Note: the PDK is modified. The flow below ran on ASAP7 with modified .lib files, in which the cells' delays, pin capacitances and power were randomly rescaled. The results are therefore not those of the original ASAP7. The other PDK files (.lef, .gds, wire RC) are unchanged.

`src/rtl/vending_pkg.sv`:
```
// Encodings and FSM state type shared between the vending FSM and the dispenser controller.
package vending_pkg;

  typedef enum logic [1:0] {
    PROD_NONE = 2'b00,
    PROD_A    = 2'b01,
    PROD_B    = 2'b10,
    PROD_C    = 2'b11
  } prod_t;

  typedef enum logic [2:0] {
    IDLE,
    MOTOR,
    EJECT,
    GAP,
    DONE,
    FAULT
  } state_t;

  localparam int NUM_MOTORS = 3;

  function automatic logic [NUM_MOTORS-1:0] prod_onehot(input logic [1:0] p);
    logic [NUM_MOTORS-1:0] oh;
    oh = '0;
    case (p)
      PROD_A:  oh = 3'b001;
      PROD_B:  oh = 3'b010;
      PROD_C:  oh = 3'b100;
      default: oh = '0;
    endcase
    return oh;
  endfunction

endpackage

```
`src/rtl/dispensador_ctrl_temporizador.sv`:
```
// Loadable down-counter that stops at zero; tc_o flags the last cycle of a timed phase.
module temporizador #(
  parameter int CNT_W = 5
) (
  input  logic             clk,
  input  logic             rst,
  input  logic             load_i,
  input  logic [CNT_W-1:0] load_val_i,
  output logic             tc_o
);

  logic [CNT_W-1:0] cnt_q;

  always_ff @(posedge clk or posedge rst) begin
    if (rst) begin
      cnt_q <= '0;
    end else if (load_i) begin
      cnt_q <= load_val_i;
    end else if (cnt_q != '0) begin
      cnt_q <= cnt_q - 1'b1;
    end
  end

  assign tc_o = (cnt_q == '0);

endmodule

```
`src/rtl/dispensador_ctrl.sv`:
```
// Dispenser actuator controller: runs the product motor until drop is sensed, then pulses
// the coin ejector once per change coin. Outputs are registered from the next state.
module dispensador_ctrl
  import vending_pkg::*;
#(
  parameter int MOTOR_TIMEOUT = 16,
  parameter int EJECT_CYCLES  = 4,
  parameter int GAP_CYCLES    = 2,
  parameter int CNT_W         = 5
) (
  input  logic       clk,
  input  logic       rst,
  input  logic [1:0] producto,
  input  logic       listo,
  input  logic [1:0] cambio,
  input  logic       sensor_caida,
  input  logic       borrar_falla,
  output logic [2:0] motor,
  output logic       expulsar,
  output logic       ocupado,
  output logic       entregado,
  output logic       falla
);

  // Phases are timed by loading N-1 on entry and leaving on terminal count.
  localparam logic [CNT_W-1:0] MOTOR_LD = CNT_W'(MOTOR_TIMEOUT - 1);
  localparam logic [CNT_W-1:0] EJECT_LD = CNT_W'(EJECT_CYCLES - 1);
  localparam logic [CNT_W-1:0] GAP_LD   = CNT_W'(GAP_CYCLES - 1);

  state_t     state_q, state_d;
  logic       listo_q;
  logic [1:0] prod_q, prod_d;
  logic [1:0] cambio_q, cambio_d;
  logic [2:0] motor_q, motor_d;
  logic       expulsar_q, expulsar_d;
  logic       ocupado_q, ocupado_d;
  logic       entregado_q, entregado_d;
  logic       falla_q, falla_d;

  logic             start;
  logic             tmr_load;
  logic [CNT_W-1:0] tmr_val;
  logic             tmr_tc;

  assign start = listo & ~listo_q;

  temporizador #(.CNT_W(CNT_W)) u_tmr (
    .clk        (clk),
    .rst        (rst),
    .load_i     (tmr_load),
    .load_val_i (tmr_val),
    .tc_o       (tmr_tc)
  );

  always_comb begin
    state_d  = state_q;
    prod_d   = prod_q;
    cambio_d = cambio_q;
    tmr_load = 1'b0;
    tmr_val  = '0;

    case (state_q)
      IDLE: begin
        if (start) begin
          prod_d   = producto;
          cambio_d = cambio;
          tmr_load = 1'b1;
          if (producto != PROD_NONE) begin
            state_d = MOTOR;
            tmr_val = MOTOR_LD;
          end else if (cambio != 2'd0) begin
            state_d = EJECT;
            tmr_val = EJECT_LD;
          end
        end
      end
      MOTOR: begin
        // Delivery wins over timeout when both land in the final cycle.
        if (sensor_caida) begin
          if (cambio_q != 2'd0) begin
            state_d  = EJECT;
            tmr_load = 1'b1;
            tmr_val  = EJECT_LD;
          end else begin
            state_d = DONE;
          end
        end else if (tmr_tc) begin
          state_d = FAULT;
        end
      end
      EJECT: begin
        if (tmr_tc) begin
          cambio_d = cambio_q - 2'd1;
          if (cambio_d != 2'd0) begin
            state_d  = GAP;
            tmr_load = 1'b1;
            tmr_val  = GAP_LD;
          end else begin
            state_d = DONE;
          end
        end
      end
      GAP: begin
        if (tmr_tc) begin
          state_d  = EJECT;
          tmr_load = 1'b1;
          tmr_val  = EJECT_LD;
        end
      end
      DONE: begin
        state_d = IDLE;
      end
      FAULT: begin
        cambio_d = 2'd0;
        if (borrar_falla) begin
          state_d = IDLE;
        end
      end
      default: begin
        state_d = IDLE;
      end
    endcase

    motor_d     = (state_d == MOTOR) ? prod_onehot(prod_d) : 3'b000;
    expulsar_d  = (state_d == EJECT);
    ocupado_d   = (state_d != IDLE);
    entregado_d = (state_d == DONE);
    falla_d     = (state_d == FAULT);
  end

  always_ff @(posedge clk or posedge rst) begin
    if (rst) begin
      state_q     <= IDLE;
      listo_q     <= 1'b0;
      prod_q      <= 2'd0;
      cambio_q    <= 2'd0;
      motor_q     <= 3'b000;
      expulsar_q  <= 1'b0;
      ocupado_q   <= 1'b0;
      entregado_q <= 1'b0;
      falla_q     <= 1'b0;
    end else begin
      state_q     <= state_d;
      listo_q     <= listo;
      prod_q      <= prod_d;
      cambio_q    <= cambio_d;
      motor_q     <= motor_d;
      expulsar_q  <= expulsar_d;
      ocupado_q   <= ocupado_d;
      entregado_q <= entregado_d;
      falla_q     <= falla_d;
    end
  end

  assign motor     = motor_q;
  assign expulsar  = expulsar_q;
  assign ocupado   = ocupado_q;
  assign entregado = entregado_q;
  assign falla     = falla_q;

endmodule

```
`config.mk`:
```
export PLATFORM = asap7
export DESIGN_NAME = dispensador_ctrl
export DESIGN_NICKNAME = d
export VERILOG_FILES = /design/src/rtl/vending_pkg.sv /design/src/rtl/dispensador_ctrl_temporizador.sv /design/src/rtl/dispensador_ctrl.sv
export SDC_FILE = /design/constraint.sdc
export NUM_CORES = 1
export LEC_CHECK = 0
export ABC_AREA = 1
export BUFFER_PORTS_ARGS = -buffer_cell BUFx2_ASAP7_75t_R
export CORE_ASPECT_RATIO = 1.75
export CORE_UTILIZATION = 58
export CORNER = TC
export CTS_CLUSTER_SIZE = 20
export DETAILED_ROUTE_END_ITERATION = 8
export PLACE_DENSITY = 0.91
export SKIP_CTS_REPAIR_TIMING = 1
export SLEW_MARGIN = 25
export SYNTH_ARGS = -nofsm -noshare
export SYNTH_HDL_FRONTEND = slang
export SYNTH_SLANG_ARGS = --single-unit
export TC_NLDM_LIB_FILES = /design/modified/asap7sc7p5t_AO_RVT_TT_nldm_211120.lib /design/modified/asap7sc7p5t_INVBUF_RVT_TT_nldm_220122.lib /design/modified/asap7sc7p5t_OA_RVT_TT_nldm_211120.lib /design/modified/asap7sc7p5t_SIMPLE_RVT_TT_nldm_211120.lib /design/modified/asap7sc7p5t_SEQ_RVT_TT_nldm_220123.lib
export TNS_END_PERCENT = 5
```
`constraint.sdc`:
```
# times in ps, capacitances in fF
create_clock -name clk -period 220 [get_ports clk]
set_input_delay 33 -clock clk [delete_from_list [all_inputs] [get_ports clk]]
set_output_delay 33 -clock clk [all_outputs]
set_load 5 [all_outputs]
```
`asap7_excerpts/config.mk`:
```
# Some lines of asap7/config.mk
# A value set with ?= is a default, which the design's own settings replace.
export DONT_USE_CELLS          = *x1p*_ASAP7* *xp*_ASAP7*
export DONT_USE_CELLS          += SDF* ICG*
export PLACE_DENSITY ?= 0.60
export MIN_ROUTING_LAYER       ?= M2
export MIN_CLK_ROUTING_LAYER   ?= M4
export MAX_ROUTING_LAYER       ?= M7
```
`asap7_excerpts/tech.lef`:
```
# Some lines of asap7/lef/asap7_tech_1x_201209.lef
LAYER M1
  TYPE ROUTING ;
  DIRECTION VERTICAL ;
  PITCH 0.036 ;
  WIDTH 0.018 ;
END M1
LAYER M2
  TYPE ROUTING ;
  DIRECTION HORIZONTAL ;
  WIDTH 0.018 ;
  PITCH 0.045 0.036 ;
END M2
LAYER M3
  TYPE ROUTING ;
  DIRECTION VERTICAL ;
  PITCH 0.036 ;
  WIDTH 0.018 ;
END M3
LAYER M4
  TYPE ROUTING ;
  DIRECTION HORIZONTAL ;
  PITCH 0.048 ;
  WIDTH 0.024 ;
END M4
LAYER M5
  TYPE ROUTING ;
  DIRECTION VERTICAL ;
  PITCH 0.048 ;
  WIDTH 0.024 ;
END M5
LAYER M6
  TYPE ROUTING ;
  DIRECTION HORIZONTAL ;
  PITCH 0.064 ;
  WIDTH 0.032 ;
END M6
LAYER M7
  TYPE ROUTING ;
  DIRECTION VERTICAL ;
  PITCH 0.064 ;
  WIDTH 0.032 ;
  TYPE ROUTING ;
  DIRECTION VERTICAL ;
END M7
# Some lines of asap7/lef/asap7sc7p5t_28_R_1x_220121a.lef
SITE asap7sc7p5t
  CLASS CORE ;
  SIZE 0.054 BY 0.270 ;
END asap7sc7p5t
```
`asap7_excerpts/setRC.tcl`:
```
# Some lines of asap7/setRC.tcl
# kohm/um and fF/um, for estimates until the routed wires are extracted.
set_layer_rc -layer M2 -resistance 4.62311E-02 -capacitance 1.84542E-01
set_layer_rc -layer M3 -resistance 3.63251E-02 -capacitance 1.53955E-01
set_layer_rc -layer M4 -resistance 2.03083E-02 -capacitance 1.89434E-01
set_layer_rc -layer M5 -resistance 1.93005E-02 -capacitance 1.71593E-01
set_layer_rc -layer M6 -resistance 1.18619E-02 -capacitance 1.76146E-01
set_layer_rc -layer M7 -resistance 1.25311E-02 -capacitance 1.47030E-01
set_wire_rc -signal -resistance 3.23151E-02 -capacitance 1.73323E-01
set_wire_rc -clock -resistance 5.13971E-02 -capacitance 1.44549E-01
```
`asap7_excerpts/modified/cells.lib`:
```
/* modified .lib: these are not the original PDK's values */
/* An excerpt, not the whole library; the values are the modified ones that the flow read. It holds,
   for a selection of cell families, the type with the most total area after synthesis of run 1. It
   also covers part of the worst setup path after layout of run 1. Delay tables are given for some
   arcs of that path, cut to the rows and columns near its slews and loads. Of an arc's conditions,
   only those that set its delay on the path are kept. Further tables are examples, with their first
   few index points only. Units and nominal conditions, the same in each file, are given once. Other
   cells, attributes and tables are omitted. */
/* /design/modified/asap7sc7p5t_AO_RVT_TT_nldm_211120.lib (modified) */
library (asap7sc7p5t_AO_RVT_TT_nldm_211120) {
  delay_model : table_lookup;
  capacitive_load_unit (1,ff);
  leakage_power_unit : "1pW";
  time_unit : "1ps";
  voltage_unit : "1V";
  input_threshold_pct_fall : 50;
  input_threshold_pct_rise : 50;
  nom_voltage : 0.7;
  output_threshold_pct_fall : 50;
  output_threshold_pct_rise : 50;
  slew_lower_threshold_pct_fall : 10;
  slew_lower_threshold_pct_rise : 10;
  slew_upper_threshold_pct_fall : 90;
  slew_upper_threshold_pct_rise : 90;
  lu_table_template (delay_template_7x7_x1) {
    variable_1 : input_net_transition;
    variable_2 : total_output_net_capacitance;
  }
  power_lut_template (power_template_7x7_x1) {
    variable_1 : input_transition_time;
    variable_2 : total_output_net_capacitance;
  }
  cell (AOI21x1_ASAP7_75t_R) {
    area : 0.11664;
    leakage_power () {
      value : 126.959;
    }
    pin (Y) {
      direction : output;
      function : "(!A1 * !B) + (!A2 * !B)";
      max_capacitance : 23.04;
      timing () {
        related_pin : "B";
        timing_sense : negative_unate;
        timing_type : combinational;
        when : "(A1 * !A2)";
        cell_rise (delay_template_7x7_x1) {
          index_1 ("5, 10, 20");
          index_2 ("0.36, 0.72, 1.44");
          values ( \
            "4.48901, 5.24081, 6.71655", \
            "5.2554, 5.99459, 7.4971", \
            "6.66932, 7.58911, 9.14078" \
          );
        }
      }
      internal_power () {
        related_pin : "B";
        when : "(!A1 * !A2)";
        rise_power (power_template_7x7_x1) {
          index_1 ("5, 10");
          index_2 ("0.36, 0.72, 1.44");
          values ( \
            "0.281559, 0.28594, 0.291286", \
            "0.275182, 0.280631, 0.285561" \
          );
        }
      }
    }
    pin (A1) {
      direction : input;
      capacitance : 0.823265;
    }
    pin (A2) {
      direction : input;
      capacitance : 0.712834;
    }
    pin (B) {
      direction : input;
      capacitance : 0.839434;
    }
  }
}
/* /design/modified/asap7sc7p5t_INVBUF_RVT_TT_nldm_220122.lib (modified) */
library (asap7sc7p5t_INVBUF_RVT_TT_nldm_211120) {
  lu_table_template (delay_template_7x7_x1) {
    variable_1 : input_net_transition;
    variable_2 : total_output_net_capacitance;
  }
  cell (BUFx6f_ASAP7_75t_R) {
    area : 0.1458;
    leakage_power () {
      value : 703.948;
    }
    pin (Y) {
      direction : output;
      function : "A";
      max_capacitance : 184.32;
      timing () {
        related_pin : "A";
        timing_sense : positive_unate;
        timing_type : combinational;
        cell_rise (delay_template_7x7_x1) {
          index_1 ("5, 10, 20");
          index_2 ("2.88, 5.76, 11.52");
          values ( \
            "11.7511, 13.6883, 17.0903", \
            "13.1359, 15.0691, 18.476", \
            "15.7804, 17.7058, 21.0985" \
          );
        }
      }
    }
    pin (A) {
      direction : input;
      capacitance : 0.92621;
    }
  }
  cell (INVx1_ASAP7_75t_R) {
    area : 0.04374;
    leakage_power () {
      value : 79.8077;
    }
    pin (Y) {
      direction : output;
      function : "!A";
      max_capacitance : 46.08;
    }
    pin (A) {
      direction : input;
      capacitance : 0.502142;
    }
  }
  cell (INVx2_ASAP7_75t_R) {
    area : 0.05832;
    pin (Y) {
      direction : output;
      function : "!A";
      max_capacitance : 92.16;
      timing () {
        related_pin : "A";
        timing_sense : negative_unate;
        timing_type : combinational;
        cell_rise (delay_template_7x7_x1) {
          index_1 ("5, 10, 20, 40");
          index_2 ("2.88, 5.76, 11.52");
          values ( \
            "8.75571, 14.1404, 24.6993", \
            "10.4043, 15.7549, 26.3858", \
            "13.7819, 19.3259, 29.865", \
            "18.6777, 25.8644, 36.8282" \
          );
        }
      }
    }
    pin (A) {
      direction : input;
      capacitance : 0.966176;
    }
  }
}
/* /design/modified/asap7sc7p5t_OA_RVT_TT_nldm_211120.lib (modified) */
library (asap7sc7p5t_OA_RVT_TT_nldm_211120) {
  lu_table_template (delay_template_7x7_x1) {
    variable_1 : input_net_transition;
    variable_2 : total_output_net_capacitance;
  }
  cell (OA21x2_ASAP7_75t_R) {
    area : 0.10206;
    leakage_power () {
      value : 140.479;
    }
    pin (Y) {
      direction : output;
      function : "(A1 * B) + (A2 * B)";
      max_capacitance : 92.16;
      timing () {
        related_pin : "A1";
        timing_sense : positive_unate;
        timing_type : combinational;
        cell_rise (delay_template_7x7_x1) {
          index_1 ("5, 10");
          index_2 ("1.44, 2.88, 5.76");
          values ( \
            "15.7762, 18.5345, 23.3221", \
            "16.9137, 19.6702, 24.4518" \
          );
        }
      }
    }
    pin (A1) {
      direction : input;
      capacitance : 0.52695;
    }
    pin (A2) {
      direction : input;
      capacitance : 0.555646;
    }
    pin (B) {
      direction : input;
      capacitance : 0.544021;
    }
  }
}
/* /design/modified/asap7sc7p5t_SIMPLE_RVT_TT_nldm_211120.lib (modified) */
library (asap7sc7p5t_SIMPLE_RVT_TT_nldm_211120) {
  lu_table_template (delay_template_7x7_x1) {
    variable_1 : input_net_transition;
    variable_2 : total_output_net_capacitance;
  }
  power_lut_template (power_template_7x7_x1) {
    variable_1 : input_transition_time;
    variable_2 : total_output_net_capacitance;
  }
  cell (AND2x2_ASAP7_75t_R) {
    area : 0.08748;
    leakage_power () {
      value : 130.314;
    }
    pin (Y) {
      direction : output;
      function : "(A * B)";
      max_capacitance : 92.16;
      internal_power () {
        related_pin : "B";
        rise_power (power_template_7x7_x1) {
          index_1 ("5, 10");
          index_2 ("1.44, 2.88, 5.76");
          values ( \
            "0.183852, 0.192175, 0.200698", \
            "0.180301, 0.188533, 0.197251" \
          );
        }
      }
    }
    pin (A) {
      direction : input;
      capacitance : 0.463993;
    }
    pin (B) {
      direction : input;
      capacitance : 0.505269;
    }
  }
  cell (AND3x1_ASAP7_75t_R) {
    area : 0.08748;
    pin (Y) {
      direction : output;
      function : "(A * B * C)";
      max_capacitance : 46.08;
      timing () {
        related_pin : "A";
        timing_sense : positive_unate;
        timing_type : combinational;
        cell_rise (delay_template_7x7_x1) {
          index_1 ("40, 80");
          index_2 ("2.88, 5.76, 11.52");
          values ( \
            "24.372, 31.3562, 44.8383", \
            "28.2956, 35.4189, 49.0792" \
          );
        }
      }
    }
    pin (A) {
      direction : input;
      capacitance : 0.566165;
    }
    pin (B) {
      direction : input;
      capacitance : 0.530894;
    }
    pin (C) {
      direction : input;
      capacitance : 0.530198;
    }
  }
  cell (NAND2x1_ASAP7_75t_R) {
    area : 0.08748;
    leakage_power () {
      value : 146.889;
    }
    pin (Y) {
      direction : output;
      function : "(!A) + (!B)";
      max_capacitance : 46.08;
      timing () {
        related_pin : "A";
        timing_sense : negative_unate;
        timing_type : combinational;
        cell_rise (delay_template_7x7_x1) {
          index_1 ("5, 10, 20");
          index_2 ("0.72, 1.44, 2.88");
          values ( \
            "9.6507, 12.4074, 17.7842", \
            "11.246, 14.0932, 19.4521", \
            "14.6482, 17.4417, 22.8669" \
          );
        }
      }
    }
    pin (A) {
      direction : input;
      capacitance : 0.881263;
    }
    pin (B) {
      direction : input;
      capacitance : 0.881395;
    }
  }
  cell (NOR2x1_ASAP7_75t_R) {
    area : 0.08748;
    leakage_power () {
      value : 119.812;
    }
    pin (Y) {
      direction : output;
      function : "(!A * !B)";
      max_capacitance : 46.08;
    }
    pin (A) {
      direction : input;
      capacitance : 0.841142;
    }
    pin (B) {
      direction : input;
      capacitance : 0.854431;
    }
  }
  cell (NOR2x2_ASAP7_75t_R) {
    area : 0.1458;
    pin (Y) {
      direction : output;
      function : "(!A * !B)";
      max_capacitance : 92.16;
      timing () {
        related_pin : "B";
        timing_sense : negative_unate;
        timing_type : combinational;
        cell_fall (delay_template_7x7_x1) {
          index_1 ("10, 20");
          index_2 ("1.44, 2.88");
          values ( \
            "8.25666, 10.4666", \
            "10.6234, 13.4505" \
          );
        }
      }
    }
    pin (A) {
      direction : input;
      capacitance : 1.62186;
    }
    pin (B) {
      direction : input;
      capacitance : 1.7227;
    }
  }
  cell (OR3x1_ASAP7_75t_R) {
    area : 0.08748;
    leakage_power () {
      value : 82.9807;
    }
    pin (Y) {
      direction : output;
      function : "(A) + (B) + (C)";
      max_capacitance : 46.08;
      timing () {
        related_pin : "A";
        timing_sense : positive_unate;
        timing_type : combinational;
        cell_rise (delay_template_7x7_x1) {
          index_1 ("5, 10, 20");
          index_2 ("0.72, 1.44, 2.88");
          values ( \
            "7.05149, 8.67345, 11.7558", \
            "7.93961, 9.5585, 12.6457", \
            "9.46336, 11.0862, 14.1768" \
          );
        }
      }
    }
    pin (A) {
      direction : input;
      capacitance : 0.437717;
    }
    pin (B) {
      direction : input;
      capacitance : 0.409266;
    }
    pin (C) {
      direction : input;
      capacitance : 0.409478;
    }
  }
  cell (TIEHIx1_ASAP7_75t_R) {
    area : 0.04374;
    leakage_power () {
      value : 1.18372;
    }
    pin (H) {
      direction : output;
      function : "1";
    }
  }
  cell (XOR2x2_ASAP7_75t_R) {
    area : 0.16038;
    leakage_power () {
      value : 196.222;
    }
    pin (Y) {
      direction : output;
      function : "(A * !B) + (!A * B)";
      max_capacitance : 92.16;
      timing () {
        related_pin : "A";
        timing_sense : positive_unate;
        timing_type : combinational;
        when : "!B";
        cell_rise (delay_template_7x7_x1) {
          index_1 ("5, 10, 20");
          index_2 ("1.44, 2.88, 5.76");
          values ( \
            "13.8864, 16.2415, 20.2777", \
            "14.6136, 16.967, 21.0032", \
            "15.962, 18.3044, 22.3265" \
          );
        }
      }
    }
    pin (A) {
      direction : input;
      capacitance : 0.865587;
    }
    pin (B) {
      direction : input;
      capacitance : 0.913709;
    }
  }
}
/* /design/modified/asap7sc7p5t_SEQ_RVT_TT_nldm_220123.lib (modified) */
library (asap7sc7p5t_SEQ_RVT_TT_nldm_220123) {
  lu_table_template (delay_template_7x7) {
    variable_1 : input_net_transition;
    variable_2 : total_output_net_capacitance;
  }
  power_lut_template (passive_power_template_7x1) {
    variable_1 : input_transition_time;
  }
  cell (DFFASRHQNx1_ASAP7_75t_R) {
    area : 0.37908;
    leakage_power () {
      value : 360.694;
    }
    pin (QN) {
      direction : output;
      function : "IQN";
      max_capacitance : 46.08;
      timing () {
        related_pin : "CLK";
        timing_sense : non_unate;
        timing_type : rising_edge;
        cell_rise (delay_template_7x7) {
          index_1 ("10, 20, 40, 80");
          index_2 ("5.76, 11.52, 23.04");
          values ( \
            "58.2036, 75.6842, 108.806", \
            "60.6218, 78.1171, 111.127", \
            "64.6381, 82.116, 115.239", \
            "70.3278, 87.8184, 120.92" \
          );
        }
      }
    }
    pin (CLK) {
      direction : input;
      capacitance : 0.467528;
      internal_power () {
        when : "(!D * !RESETN * !SETN * !QN)";
        rise_power (passive_power_template_7x1) {
          index_1 ("5, 10");
          values ( \
            "0.333767, 0.330135" \
          );
        }
      }
    }
    pin (D) {
      direction : input;
      capacitance : 0.567296;
    }
    pin (RESETN) {
      direction : input;
      capacitance : 0.747188;
    }
    pin (SETN) {
      direction : input;
      capacitance : 1.09024;
    }
    ff (IQN,IQNN) {
      clear : "!SETN";
      clocked_on : "CLK";
      next_state : "!D";
      preset : "!RESETN";
    }
  }
}
```
Results with the modified .lib:
The excerpt's cells in the synthesized netlist of run 1

Cells by type:

| cell type                     | number | total area (um^2) |
|---|---|---|
| DFFASRHQNx1                   | 20     | 7.582 |
| AOI21x1                       | 12     | 1.400 |
| AND2x2                        | 12     | 1.050 |
| INVx1                         | 24     | 1.050 |
| AND3x1                        | 11     | 0.962 |
| OR3x1                         | 8      | 0.700 |
| NAND2x1                       | 4      | 0.350 |
| XOR2x2                        | 2      | 0.321 |
| BUFx6f                        | 2      | 0.292 |
| INVx2                         | 5      | 0.292 |
| NOR2x1                        | 3      | 0.262 |
| OA21x2                        | 2      | 0.204 |
| NOR2x2                        | 1      | 0.146 |
| TIEHIx1                       | 1      | 0.044 |
| types not in the excerpt (13) | 29     | 3.412 |
| all cells                     | 136    | 18.065 |

Cell delays on the worst setup path of the routed design of run 1

Extracted parasitics: loads include the wires, and delays are computed at the effective capacitance, not at the whole load.

Path kind: register to register
Clock arrival at the launching flip-flop: 37.4 ps

Arcs:

| cell type   | timing arc | transitions  | wire delay to the input (ps) | input slew (ps) | load (fF) | cell delay (ps) |
|---|---|---|---|---|---|---|
| DFFASRHQNx1 | CLK to QN  | rise to rise | 0.0                          | 30.6            | 6.34      | 64.2 |
| AND3x1      | A to Y     | rise to rise | 0.7                          | 50.5            | 3.94      | 27.8 |
| AND2x4      | B to Y     | rise to rise | 0.5                          | 24.8            | 3.69      | 14.9 |
| NOR2x1      | A to Y     | rise to fall | 0.4                          | 8.4             | 1.65      | 11.8 |
| INVx2       | A to Y     | fall to rise | 0.0                          | 14.9            | 3.46      | 13.0 |
| NOR2x2      | B to Y     | rise to fall | 0.2                          | 17.5            | 2.06      | 11.1 |
| AND2x2      | B to Y     | fall to fall | 0.1                          | 15.9            | 2.74      | 15.1 |
| AOI21x1     | B to Y     | fall to rise | 0.2                          | 8.6             | 0.78      | 5.9 |

Arrival: 203.4 ps
Data required time: 245.8 ps
Setup slack: 42.4 ps

Results with the modified .lib:
==> results of run 1 <==
-- critical path, delay by kind of cell, from the launching register on --
kind | cells | cell delay [ps]
buf+inv | 1 | 13
compound gates | 1 | 6
flops | 1 | 64
simple gates | 5 | 81
-- final cells by class --
cell class | instances | area (um^2)
inverters | 31 | 1.516
fillers | 172 | 8.908
flip-flops and latches | 20 | 7.582
clock inverters | 1 | 0.08748
clock buffers | 3 | 0.2187
well taps | 54 | 1.575
tie cells | 20 | 0.8748
repair buffers | 16 | 1.166
multi-input cells | 79 | 8.384
-- per-stage QoR --
| step | hold WS (ps) | util [%] | power [W] | worst slack [ps] |
|---|---|---|---|---|
| floorplan | 25.53 | - | 0.0005463 | 60.76 |
| global placement | 38.73 | 69.36 | 0.0005550 | 53.70 |
| detailed placement | 39.20 | 69.36 | 0.0005642 | 48.92 |
| CTS | -5.050 | 70.37 | 0.0006170 | 43.08 |
| global route | 6.890 | 70.61 | 0.0006363 | 37.23 |
| finish | 7.993 | 70.61 | 0.0006182 | 42.42 |
-- path summary, 6_finish.rpt --
kind | start | endpoint | slack (ps)
setup / recovery | state_q[0]$_DFF_PP0_ | u_tmr.cnt_q[1]$_DFFE_PP0P_ | 42
setup reg to reg | state_q[0]$_DFF_PP0_ | u_tmr.cnt_q[1]$_DFFE_PP0P_ | 42
hold / removal | producto[0] | prod_q[0]$_DFF_PP0_ | 8
min in group asynchronous | rst | falla$_DFF_PP0_ | 37
hold reg to reg | prod_q[1]$_DFF_PP0_ | prod_q[1]$_DFF_PP0_ | 43
max in group asynchronous | rst | u_tmr.cnt_q[4]$_DFFE_PP0P_ | 158
-- Yosys cell counts, drive strengths merged --
master / number / area (um^2)
INV: 31 / 1.516
DFFASRHQN: 20 / 7.582
AND2: 14 / 1.341
AND3: 12 / 1.064
AOI21: 12 / 1.400
OR3: 8 / 0.6998
AO21: 6 / 0.5249
AOI211: 5 / 0.8748
BUF: 5 / 0.5395
NAND2: 4 / 0.3499
NOR2: 4 / 0.4082
AND4: 3 / 0.3499
OR2: 3 / 0.2624
OA21: 2 / 0.2041
OR4: 2 / 0.2187
XOR2: 2 / 0.3208
AO22: 1 / 0.1312
AO31: 1 / 0.2333
TIEHI: 1 / 0.04374
-- flip-flops by register name, indices dropped and copies added (netlist names) --
register / count
listo_q: 1
u_tmr.cnt_q: 5
entregado: 1
ocupado: 1
state_q: 3
motor: 3
prod_q: 2
cambio_q: 2
falla: 1
expulsar: 1
-- layout by cell type, fill, tap and decap left out --
| master | synthesis | layout |
|---|---|---|
| AND4x2_ASAP7_75t_R | 3 | 3 |
| OA21x2_ASAP7_75t_R | 2 | 2 |
| AO31x2_ASAP7_75t_R | 1 | 1 |
| INVx2_ASAP7_75t_R | 5 | 5 |
| DFFASRHQNx1_ASAP7_75t_R | 20 | 20 |
| AND3x2_ASAP7_75t_R | 1 | 1 |
| AND3x1_ASAP7_75t_R | 11 | 11 |
| INVx1_ASAP7_75t_R | 24 | 24 |
| AO21x1_ASAP7_75t_R | 6 | 6 |
| OR3x1_ASAP7_75t_R | 8 | 8 |
| INVx4_ASAP7_75t_R | 2 | 3 |
| NOR2x1_ASAP7_75t_R | 3 | 3 |
| XOR2x2_ASAP7_75t_R | 2 | 2 |
| AOI211x1_ASAP7_75t_R | 5 | 5 |
| AO22x1_ASAP7_75t_R | 1 | 1 |
| NAND2x1_ASAP7_75t_R | 4 | 4 |
| OR4x1_ASAP7_75t_R | 1 | 1 |
| NOR2x2_ASAP7_75t_R | 1 | 1 |
| OR4x2_ASAP7_75t_R | 1 | 1 |
| BUFx2_ASAP7_75t_R | 1 | 19 |
| AOI21x1_ASAP7_75t_R | 12 | 12 |
| AND2x2_ASAP7_75t_R | 12 | 12 |
| OR2x2_ASAP7_75t_R | 3 | 3 |
| AND2x4_ASAP7_75t_R | 2 | 2 |
| TIEHIx1_ASAP7_75t_R | 1 | 20 |
-- layer usage --
metal / track usage [%] / vias up / wire (um)
M7: 0 / - / 0
M6: 0 / 0 / 0
M5: 2.357 / 0 / 10
M4: 1.862 / 14 / 17
M3: 18.30 / 57 / 197
M2: 11.55 / 687 / 87
M1: - / 482 / -
-- kinds of logic (layout without fill, tap and decap cells) --
kind of cell	count (synthesis)	in the layout	synth area share, %
and+or+nand+nor	50	50	25.99
buffers and inverters	36	51	11.38
AOI/OAI and AO/OA	27	27	18.64
DFF	20	20	41.97
xor gates and xnor gates	2	2	1.776
other	1	20	0.2421
-- report_power, final --
part	total, W	switching [W]	internal [W]	leakage (nW)
clock network	0.0000553	0.0000361	0.0000192	0.512
logic	0.000347	0.000171	0.000176	11.5
registers	0.000216	0.0000299	0.000186	4.08
==> metrics.txt, run 1 <==
# TYPE chip_impl_metric gauge
chip_impl_info{name="run_status",value="finished, final reports clean"} 1
chip_impl_metric{name="pwr_density_cell",unit="mW/mm^2"} 28880
chip_impl_metric{name="drc",unit=""} 0
chip_impl_metric{name="yosysSeqAreaShare",unit="%"} 41.97
chip_impl_metric{name="cts.sink_count",unit=""} 20
chip_impl_metric{name="max_cap_viol_count",unit=""} 0
chip_impl_info{name="critical_path.slowest_cell",value="DFFASRHQNx1_ASAP7_75t_R"} 1
chip_impl_metric{name="max_clock_freq",unit="MHz"} 5631
chip_impl_info{name="cp-end-kind",value="register"} 1
chip_impl_metric{name="ant_nets",unit=""} 0
chip_impl_metric{name="syn_std_cell_area",unit="um^2"} 18.07
chip_impl_info{name="clockRootBuffer",value="BUFx2_ASAP7_75t_R"} 1
chip_impl_metric{name="globalRouteTotalUtil",unit="%"} 7.249
chip_impl_metric{name="timing.critical_path.slowest_cell_delay",unit="ps"} 64
chip_impl_metric{name="die-width",unit="um"} 6.218
chip_impl_metric{name="place_congestion",unit=""} 0.5409
chip_impl_metric{name="worstPathArrival",unit="ps"} 203
chip_impl_metric{name="synth-seq-cells",unit=""} 20
chip_impl_metric{name="timing.critical_path.required",unit="ps"} 246
chip_impl_metric{name="holdPathStages",unit=""} 3
chip_impl_metric{name="slew_viol_final",unit=""} 0
chip_impl_metric{name="timing_worst_slew_pin_value",unit="ps"} 158.4
chip_impl_metric{name="yosysWarningCount",unit=""} 1
chip_impl_metric{name="synth.lib_cells_used.distinct",unit=""} 27
chip_impl_metric{name="r2r_cells",unit=""} 7
chip_impl_metric{name="clock_tree.buffer_depth",unit=""} 2
chip_impl_info{name="setup.worst_path.start_class",value="register"} 1
chip_impl_metric{name="post-route-period-util",unit="%"} 80.72
chip_impl_metric{name="post_detailed_placement_cell_area",unit="um^2"} 21.02
chip_impl_info{name="cts_tree",value="done"} 1
chip_impl_metric{name="port_buffers",unit=""} 15
chip_impl_metric{name="detailroute.via_count",unit=""} 1240
chip_impl_metric{name="diodes",unit=""} 0
chip_impl_metric{name="worst_slew_margin_rel",unit="%"} 50.51
chip_impl_metric{name="vias_in_the_first_global_route",unit=""} 1244
chip_impl_metric{name="clock_latency",unit="ps"} 37
chip_impl_metric{name="max_fanout_on_critical_path",unit=""} 8
chip_impl_metric{name="synthCells",unit=""} 136
chip_impl_metric{name="hold_violations",unit=""} 0
chip_impl_metric{name="drive_above_1_share",unit="%"} 32.35
chip_impl_metric{name="rows",unit=""} 27
chip_impl_metric{name="die_area",unit="um^2"} 58.34
chip_impl_metric{name="leakagePower",unit="nW"} 16.04
chip_impl_metric{name="vdd_drop_max",unit="mV"} 8.116
chip_impl_metric{name="die_height",unit="um"} 9.382
chip_impl_metric{name="flow.area_growth_from_synthesis",unit="%"} 18.48
chip_impl_metric{name="clk_slew_on_worst_s_h_paths",unit="ps"} 31
chip_impl_metric{name="post-route-cell-area",unit="um^2"} 21.40
chip_impl_info{name="rsz0062_at_grt",value="no"} 1
chip_impl_metric{name="viasPerCell",unit=""} 5.536
chip_impl_metric{name="estimated_wirelength_of_the_detail_placed_design",unit="um"} 256.3
chip_impl_metric{name="coreArea",unit="um^2"} 30.31
chip_impl_metric{name="dr.pass1.iters",unit=""} 3
chip_impl_info{name="path_class",value="reg2reg"} 1
chip_impl_metric{name="htree_num_levels",unit=""} 1
chip_impl_metric{name="post_layout_nonfiller_instances",unit=""} 224
chip_impl_info{name="critical_path.cell_chain",value="AND3x1, AND2x4, NOR2x1, INVx2, NOR2x2, AND2x2, AOI21x1"} 1
chip_impl_metric{name="synth_area_per_cell",unit="um^2"} 0.1328
chip_impl_metric{name="grt_max_degree",unit=""} 21
chip_impl_metric{name="min_period",unit="ps"} 177.6
chip_impl_metric{name="io_pins",unit=""} 16
chip_impl_metric{name="sum_neg_setup_slack",unit="ps"} 0
chip_impl_metric{name="floorplan.initialDensity",unit="%"} 59.60
chip_impl_metric{name="post_drt_wl_per_cell",unit="um"} 1.397
chip_impl_metric{name="inserted_clock_buffers",unit=""} 3
chip_impl_metric{name="first_iter_violations",unit=""} 16
chip_impl_metric{name="report.final.setup_viol",unit=""} 0
chip_impl_info{name="worst_hold_path_type",value="in2reg"} 1
chip_impl_metric{name="finClkSkew",unit="ps"} 3.397
chip_impl_metric{name="placed_cells",unit=""} 219
chip_impl_metric{name="grt.overflow.total",unit=""} 0
chip_impl_metric{name="layout.nets",unit=""} 180
chip_impl_metric{name="detail_route.wirelength",unit="um"} 313
chip_impl_metric{name="grt_first_pass_wirelength",unit="um"} 520
(Power assumes the default switching activity.)
==> inputs of run 2 (changes only) <==
- ABC_AREA: 1 -> 0
- CORE_UTILIZATION: 58 -> 52
- PLACE_DENSITY: 0.91 -> 0.87
- clock period: 220 -> 163 ps (I/O delays scaled with it)
Results with the modified .lib:
==> metrics.txt, run 2 <==
# TYPE chip_impl_metric gauge
chip_impl_info{name="run_status",value="complete, but fails checks"} 1
chip_impl_info{name="violated_checks",value="negative setup slack"} 1
chip_impl_metric{name="vias_in_the_first_global_route",unit=""} 1283
chip_impl_metric{name="synth_top_cell_area_share",unit="%"} 41.43
chip_impl_metric{name="synthCells",unit=""} 131
chip_impl_metric{name="place_congestion",unit=""} 0.5200
chip_impl_info{name="r2r-end",value="motor[2]$_DFF_PP0_"} 1
chip_impl_metric{name="die_area",unit="um^2"} 63.85
chip_impl_info{name="mostFrequentLayoutCell",value="BUFx3_ASAP7_75t_R"} 1
chip_impl_metric{name="max_clock_freq",unit="MHz"} 5829
chip_impl_metric{name="post_drt_wl_per_cell",unit="um"} 1.554
chip_impl_metric{name="yosysSeqAreaShare",unit="%"} 41.43
chip_impl_metric{name="first_iter_violations",unit=""} 31
chip_impl_info{name="yosys-top-cells-area",value="DFFASRHQNx1_ASAP7_75t_R (41%), AO21x1_ASAP7_75t_R (6.7%), BUFx6f_ASAP7_75t_R (4.8%), INVx1_ASAP7_75t_R (3.8%), AND3x1_ASAP7_75t_R (3.3%)"} 1
chip_impl_metric{name="io_pins",unit=""} 16
chip_impl_info{name="synth.top_cells.by_count",value="DFFASRHQNx1_ASAP7_75t_R (20), INVx1_ASAP7_75t_R (16), AO21x1_ASAP7_75t_R (14)"} 1
chip_impl_info{name="cts_tree",value="done"} 1
chip_impl_metric{name="diodes",unit=""} 0
chip_impl_metric{name="final_critical_path_setup_slack",unit="ps"} -8.542
chip_impl_info{name="timing.critical_path.to",value="motor[2]$_DFF_PP0_"} 1
chip_impl_metric{name="drc",unit=""} 0
chip_impl_metric{name="pwr_density_cell",unit="mW/mm^2"} 39280
chip_impl_metric{name="hold_violations",unit=""} 0
chip_impl_info{name="clockRootBuffer",value="BUFx2_ASAP7_75t_R"} 1
chip_impl_metric{name="drive_above_1_share",unit="%"} 41.24
chip_impl_metric{name="slew_viol_final",unit=""} 0
chip_impl_metric{name="detail_route.wirelength",unit="um"} 362
chip_impl_metric{name="timing_worst_slew_pin_value",unit="ps"} 50.45
chip_impl_metric{name="yosysWarningCount",unit=""} 1
chip_impl_metric{name="timing.critical_path.required",unit="ps"} 188
chip_impl_metric{name="worstPathArrival",unit="ps"} 196
chip_impl_metric{name="report.final.setup_viol",unit=""} 6
chip_impl_metric{name="synth.lib_cells_used.distinct",unit=""} 33
chip_impl_metric{name="viasPerCell",unit=""} 5.622
chip_impl_metric{name="vdd_drop_max",unit="mV"} 8.749
chip_impl_metric{name="number_of_flip_flops_in_the_largest_register",unit=""} 5
chip_impl_metric{name="clk_slew_on_worst_s_h_paths",unit="ps"} 31
chip_impl_info{name="rsz0062_at_grt",value="yes"} 1
chip_impl_info{name="path_class",value="reg2reg"} 1
chip_impl_info{name="top_library_cells_by_usage_in_the_layout_fill_and_taps_aside",value="BUFx3_ASAP7_75t_R (21), DFFASRHQNx1_ASAP7_75t_R (20), TIEHIx1_ASAP7_75t_R (20)"} 1
chip_impl_metric{name="layout.filler_cells",unit=""} 174
chip_impl_info{name="largest_register",value="u_tmr.cnt_q"} 1
chip_impl_metric{name="estimated_wirelength_of_the_detail_placed_design",unit="um"} 296.2
chip_impl_info{name="yosys.area.top_type",value="DFFASRHQNx1_ASAP7_75t_R"} 1
chip_impl_metric{name="pre_cts_ws",unit="ps"} -0.8364
chip_impl_metric{name="grt.overflow.total",unit=""} 0
chip_impl_info{name="cp-end-kind",value="register"} 1
chip_impl_info{name="cp-startpoint",value="state_q[2]$_DFF_PP0_"} 1
chip_impl_metric{name="detailroute.via_count",unit=""} 1310
chip_impl_metric{name="clock_tree.buffer_depth",unit=""} 2
chip_impl_metric{name="finClkSkew",unit="ps"} 4.333
chip_impl_metric{name="grt_first_pass_wirelength",unit="um"} 584
chip_impl_metric{name="ant_nets",unit=""} 0
chip_impl_info{name="synth_flop_cell",value="DFFASRHQNx1_ASAP7_75t_R"} 1
chip_impl_metric{name="post-route-period-util",unit="%"} 105.2
chip_impl_metric{name="port_buffers",unit=""} 15
chip_impl_info{name="most_repeated_cell_in_the_gate_level_netlist_after_synthesis",value="DFFASRHQNx1_ASAP7_75t_R"} 1
chip_impl_metric{name="sum_neg_setup_slack",unit="ps"} -30.16
chip_impl_metric{name="inserted_clock_buffers",unit=""} 3
chip_impl_metric{name="dr.pass1.iters",unit=""} 2
chip_impl_metric{name="max_fanout_on_critical_path",unit=""} 7
chip_impl_metric{name="layout.nets",unit=""} 187
chip_impl_metric{name="flow.area_growth_from_synthesis",unit="%"} 23.43
chip_impl_metric{name="globalRouteTotalUtil",unit="%"} 7.276
chip_impl_metric{name="r2r_cells",unit=""} 5
chip_impl_metric{name="max_cap_viol_count",unit=""} 0
chip_impl_metric{name="floorplan.initialDensity",unit="%"} 54.66
chip_impl_metric{name="coreArea",unit="um^2"} 33.48
chip_impl_metric{name="synth_area_per_cell",unit="um^2"} 0.1397
chip_impl_metric{name="cts.sink_count",unit=""} 20
chip_impl_metric{name="min_period",unit="ps"} 171.5
chip_impl_metric{name="rows",unit=""} 28
chip_impl_metric{name="grt_max_degree",unit=""} 21
chip_impl_info{name="worst_r2r_start",value="state_q[2]$_DFF_PP0_"} 1
chip_impl_metric{name="fin_util",unit="%"} 67.47
chip_impl_metric{name="worst_slew_margin_rel",unit="%"} 84.23
chip_impl_metric{name="syn_std_cell_area",unit="um^2"} 18.30
chip_impl_metric{name="htree_num_levels",unit=""} 1
chip_impl_info{name="worst_hold_path_type",value="in2reg"} 1
chip_impl_metric{name="leakagePower",unit="nW"} 20.55
chip_impl_metric{name="rrSetupSlack",unit="ps"} -9
chip_impl_metric{name="die-width",unit="um"} 6.484
chip_impl_metric{name="synth-seq-cells",unit=""} 20
chip_impl_metric{name="die_height",unit="um"} 9.847
chip_impl_metric{name="synth_async_sr_flop_share",unit="%"} 100.0
chip_impl_metric{name="clock_latency",unit="ps"} 38
chip_impl_info{name="setup.worst_path.start_class",value="register"} 1
run 2: per-layer routing:
layer / track usage [%] / vias to the layer above / wire [um]
M7: 0 / - / 0
M6: 0 / 0 / 0
M5: 2.888 / 0 / 14
M2: 11.79 / 710 / 98
M1: - / 508 / -
M4: 1.124 / 14 / 24
M3: 18.60 / 78 / 225
run 2: how the worst min path moves through the flow:
| stage | start | slack, ps | to | depth (start not counted) |
|---|---|---|---|---|
| floorplan | listo | 17 | listo_q$_DFF_PP0_ | 0 |
| global placement | listo | 32 | listo_q$_DFF_PP0_ | 1 |
| detailed placement | listo | 33 | listo_q$_DFF_PP0_ | 1 |
| CTS | listo | -11 | listo_q$_DFF_PP0_ | 1 |
| global route | listo | 0.5 | listo_q$_DFF_PP0_ | 2 |
| finish | listo | 2 | listo_q$_DFF_PP0_ | 2 |
run 2: cell type report:
cell class / count / area [um^2] / share of cell area, %
clock inverter: 1 / 0.08748 / 0.3873
clock buffer: 3 / 0.2187 / 0.9684
sequential: 20 / 7.582 / 33.57
multi-input combinational: 78 / 8.311 / 36.80
timing repair buffer: 37 / 3.003 / 13.30
tie: 20 / 0.8748 / 3.873
tap: 56 / 1.633 / 7.230
inverter: 18 / 0.8748 / 3.873
run 2: power breakdown:
part / total (W) / switching [W] / internal [W] / leakage, nW
clock network: 0.0000737 / 0.0000478 / 0.0000259 / 0.512
logic: 0.000534 / 0.000223 / 0.000310 / 16.0
registers: 0.000279 / 0.0000341 / 0.000245 / 4.03
total: 0.000887 / 0.000305 / 0.000582 / 20.6
run 2: cells by family (layout without fill, tap and decap cells):
family / Yosys count / count (layout) / synth area share (%)
DFF: 20 / 20 / 41.43
and+or+nand+nor: 46 / 46 / 25.50
AOI/OAI and AO/OA: 29 / 29 / 16.02
buffers and inverters: 32 / 59 / 14.18
other: 1 / 20 / 0.2390
xor gates and xnor gates: 3 / 3 / 2.629
run 2: worst max-delay path: stages (launching register included):
cell                     delay (ps)
DFFASRHQNx1_ASAP7_75t_R          62
BUFx3_ASAP7_75t_R                24
AND3x1_ASAP7_75t_R               10
OA211x2_ASAP7_75t_R              28
NOR2x2_ASAP7_75t_R               15
AND4x1_ASAP7_75t_R               19
run 2: through the flow:
stage          std cells  total power, W  instance area (um^2)  hold slack [ps]
6_report             233       0.0008871                 22.58            2.424
5_1_grt              233       0.0009131                 22.58           0.5207
3_3_place_gp         227       0.0007919                 22.05            32.30
3_5_place_dp         227       0.0008043                 22.05            32.82
2_1_floorplan        150       0.0007874                 19.30            16.98
4_1_cts              231       0.0008769                 22.35           -10.86
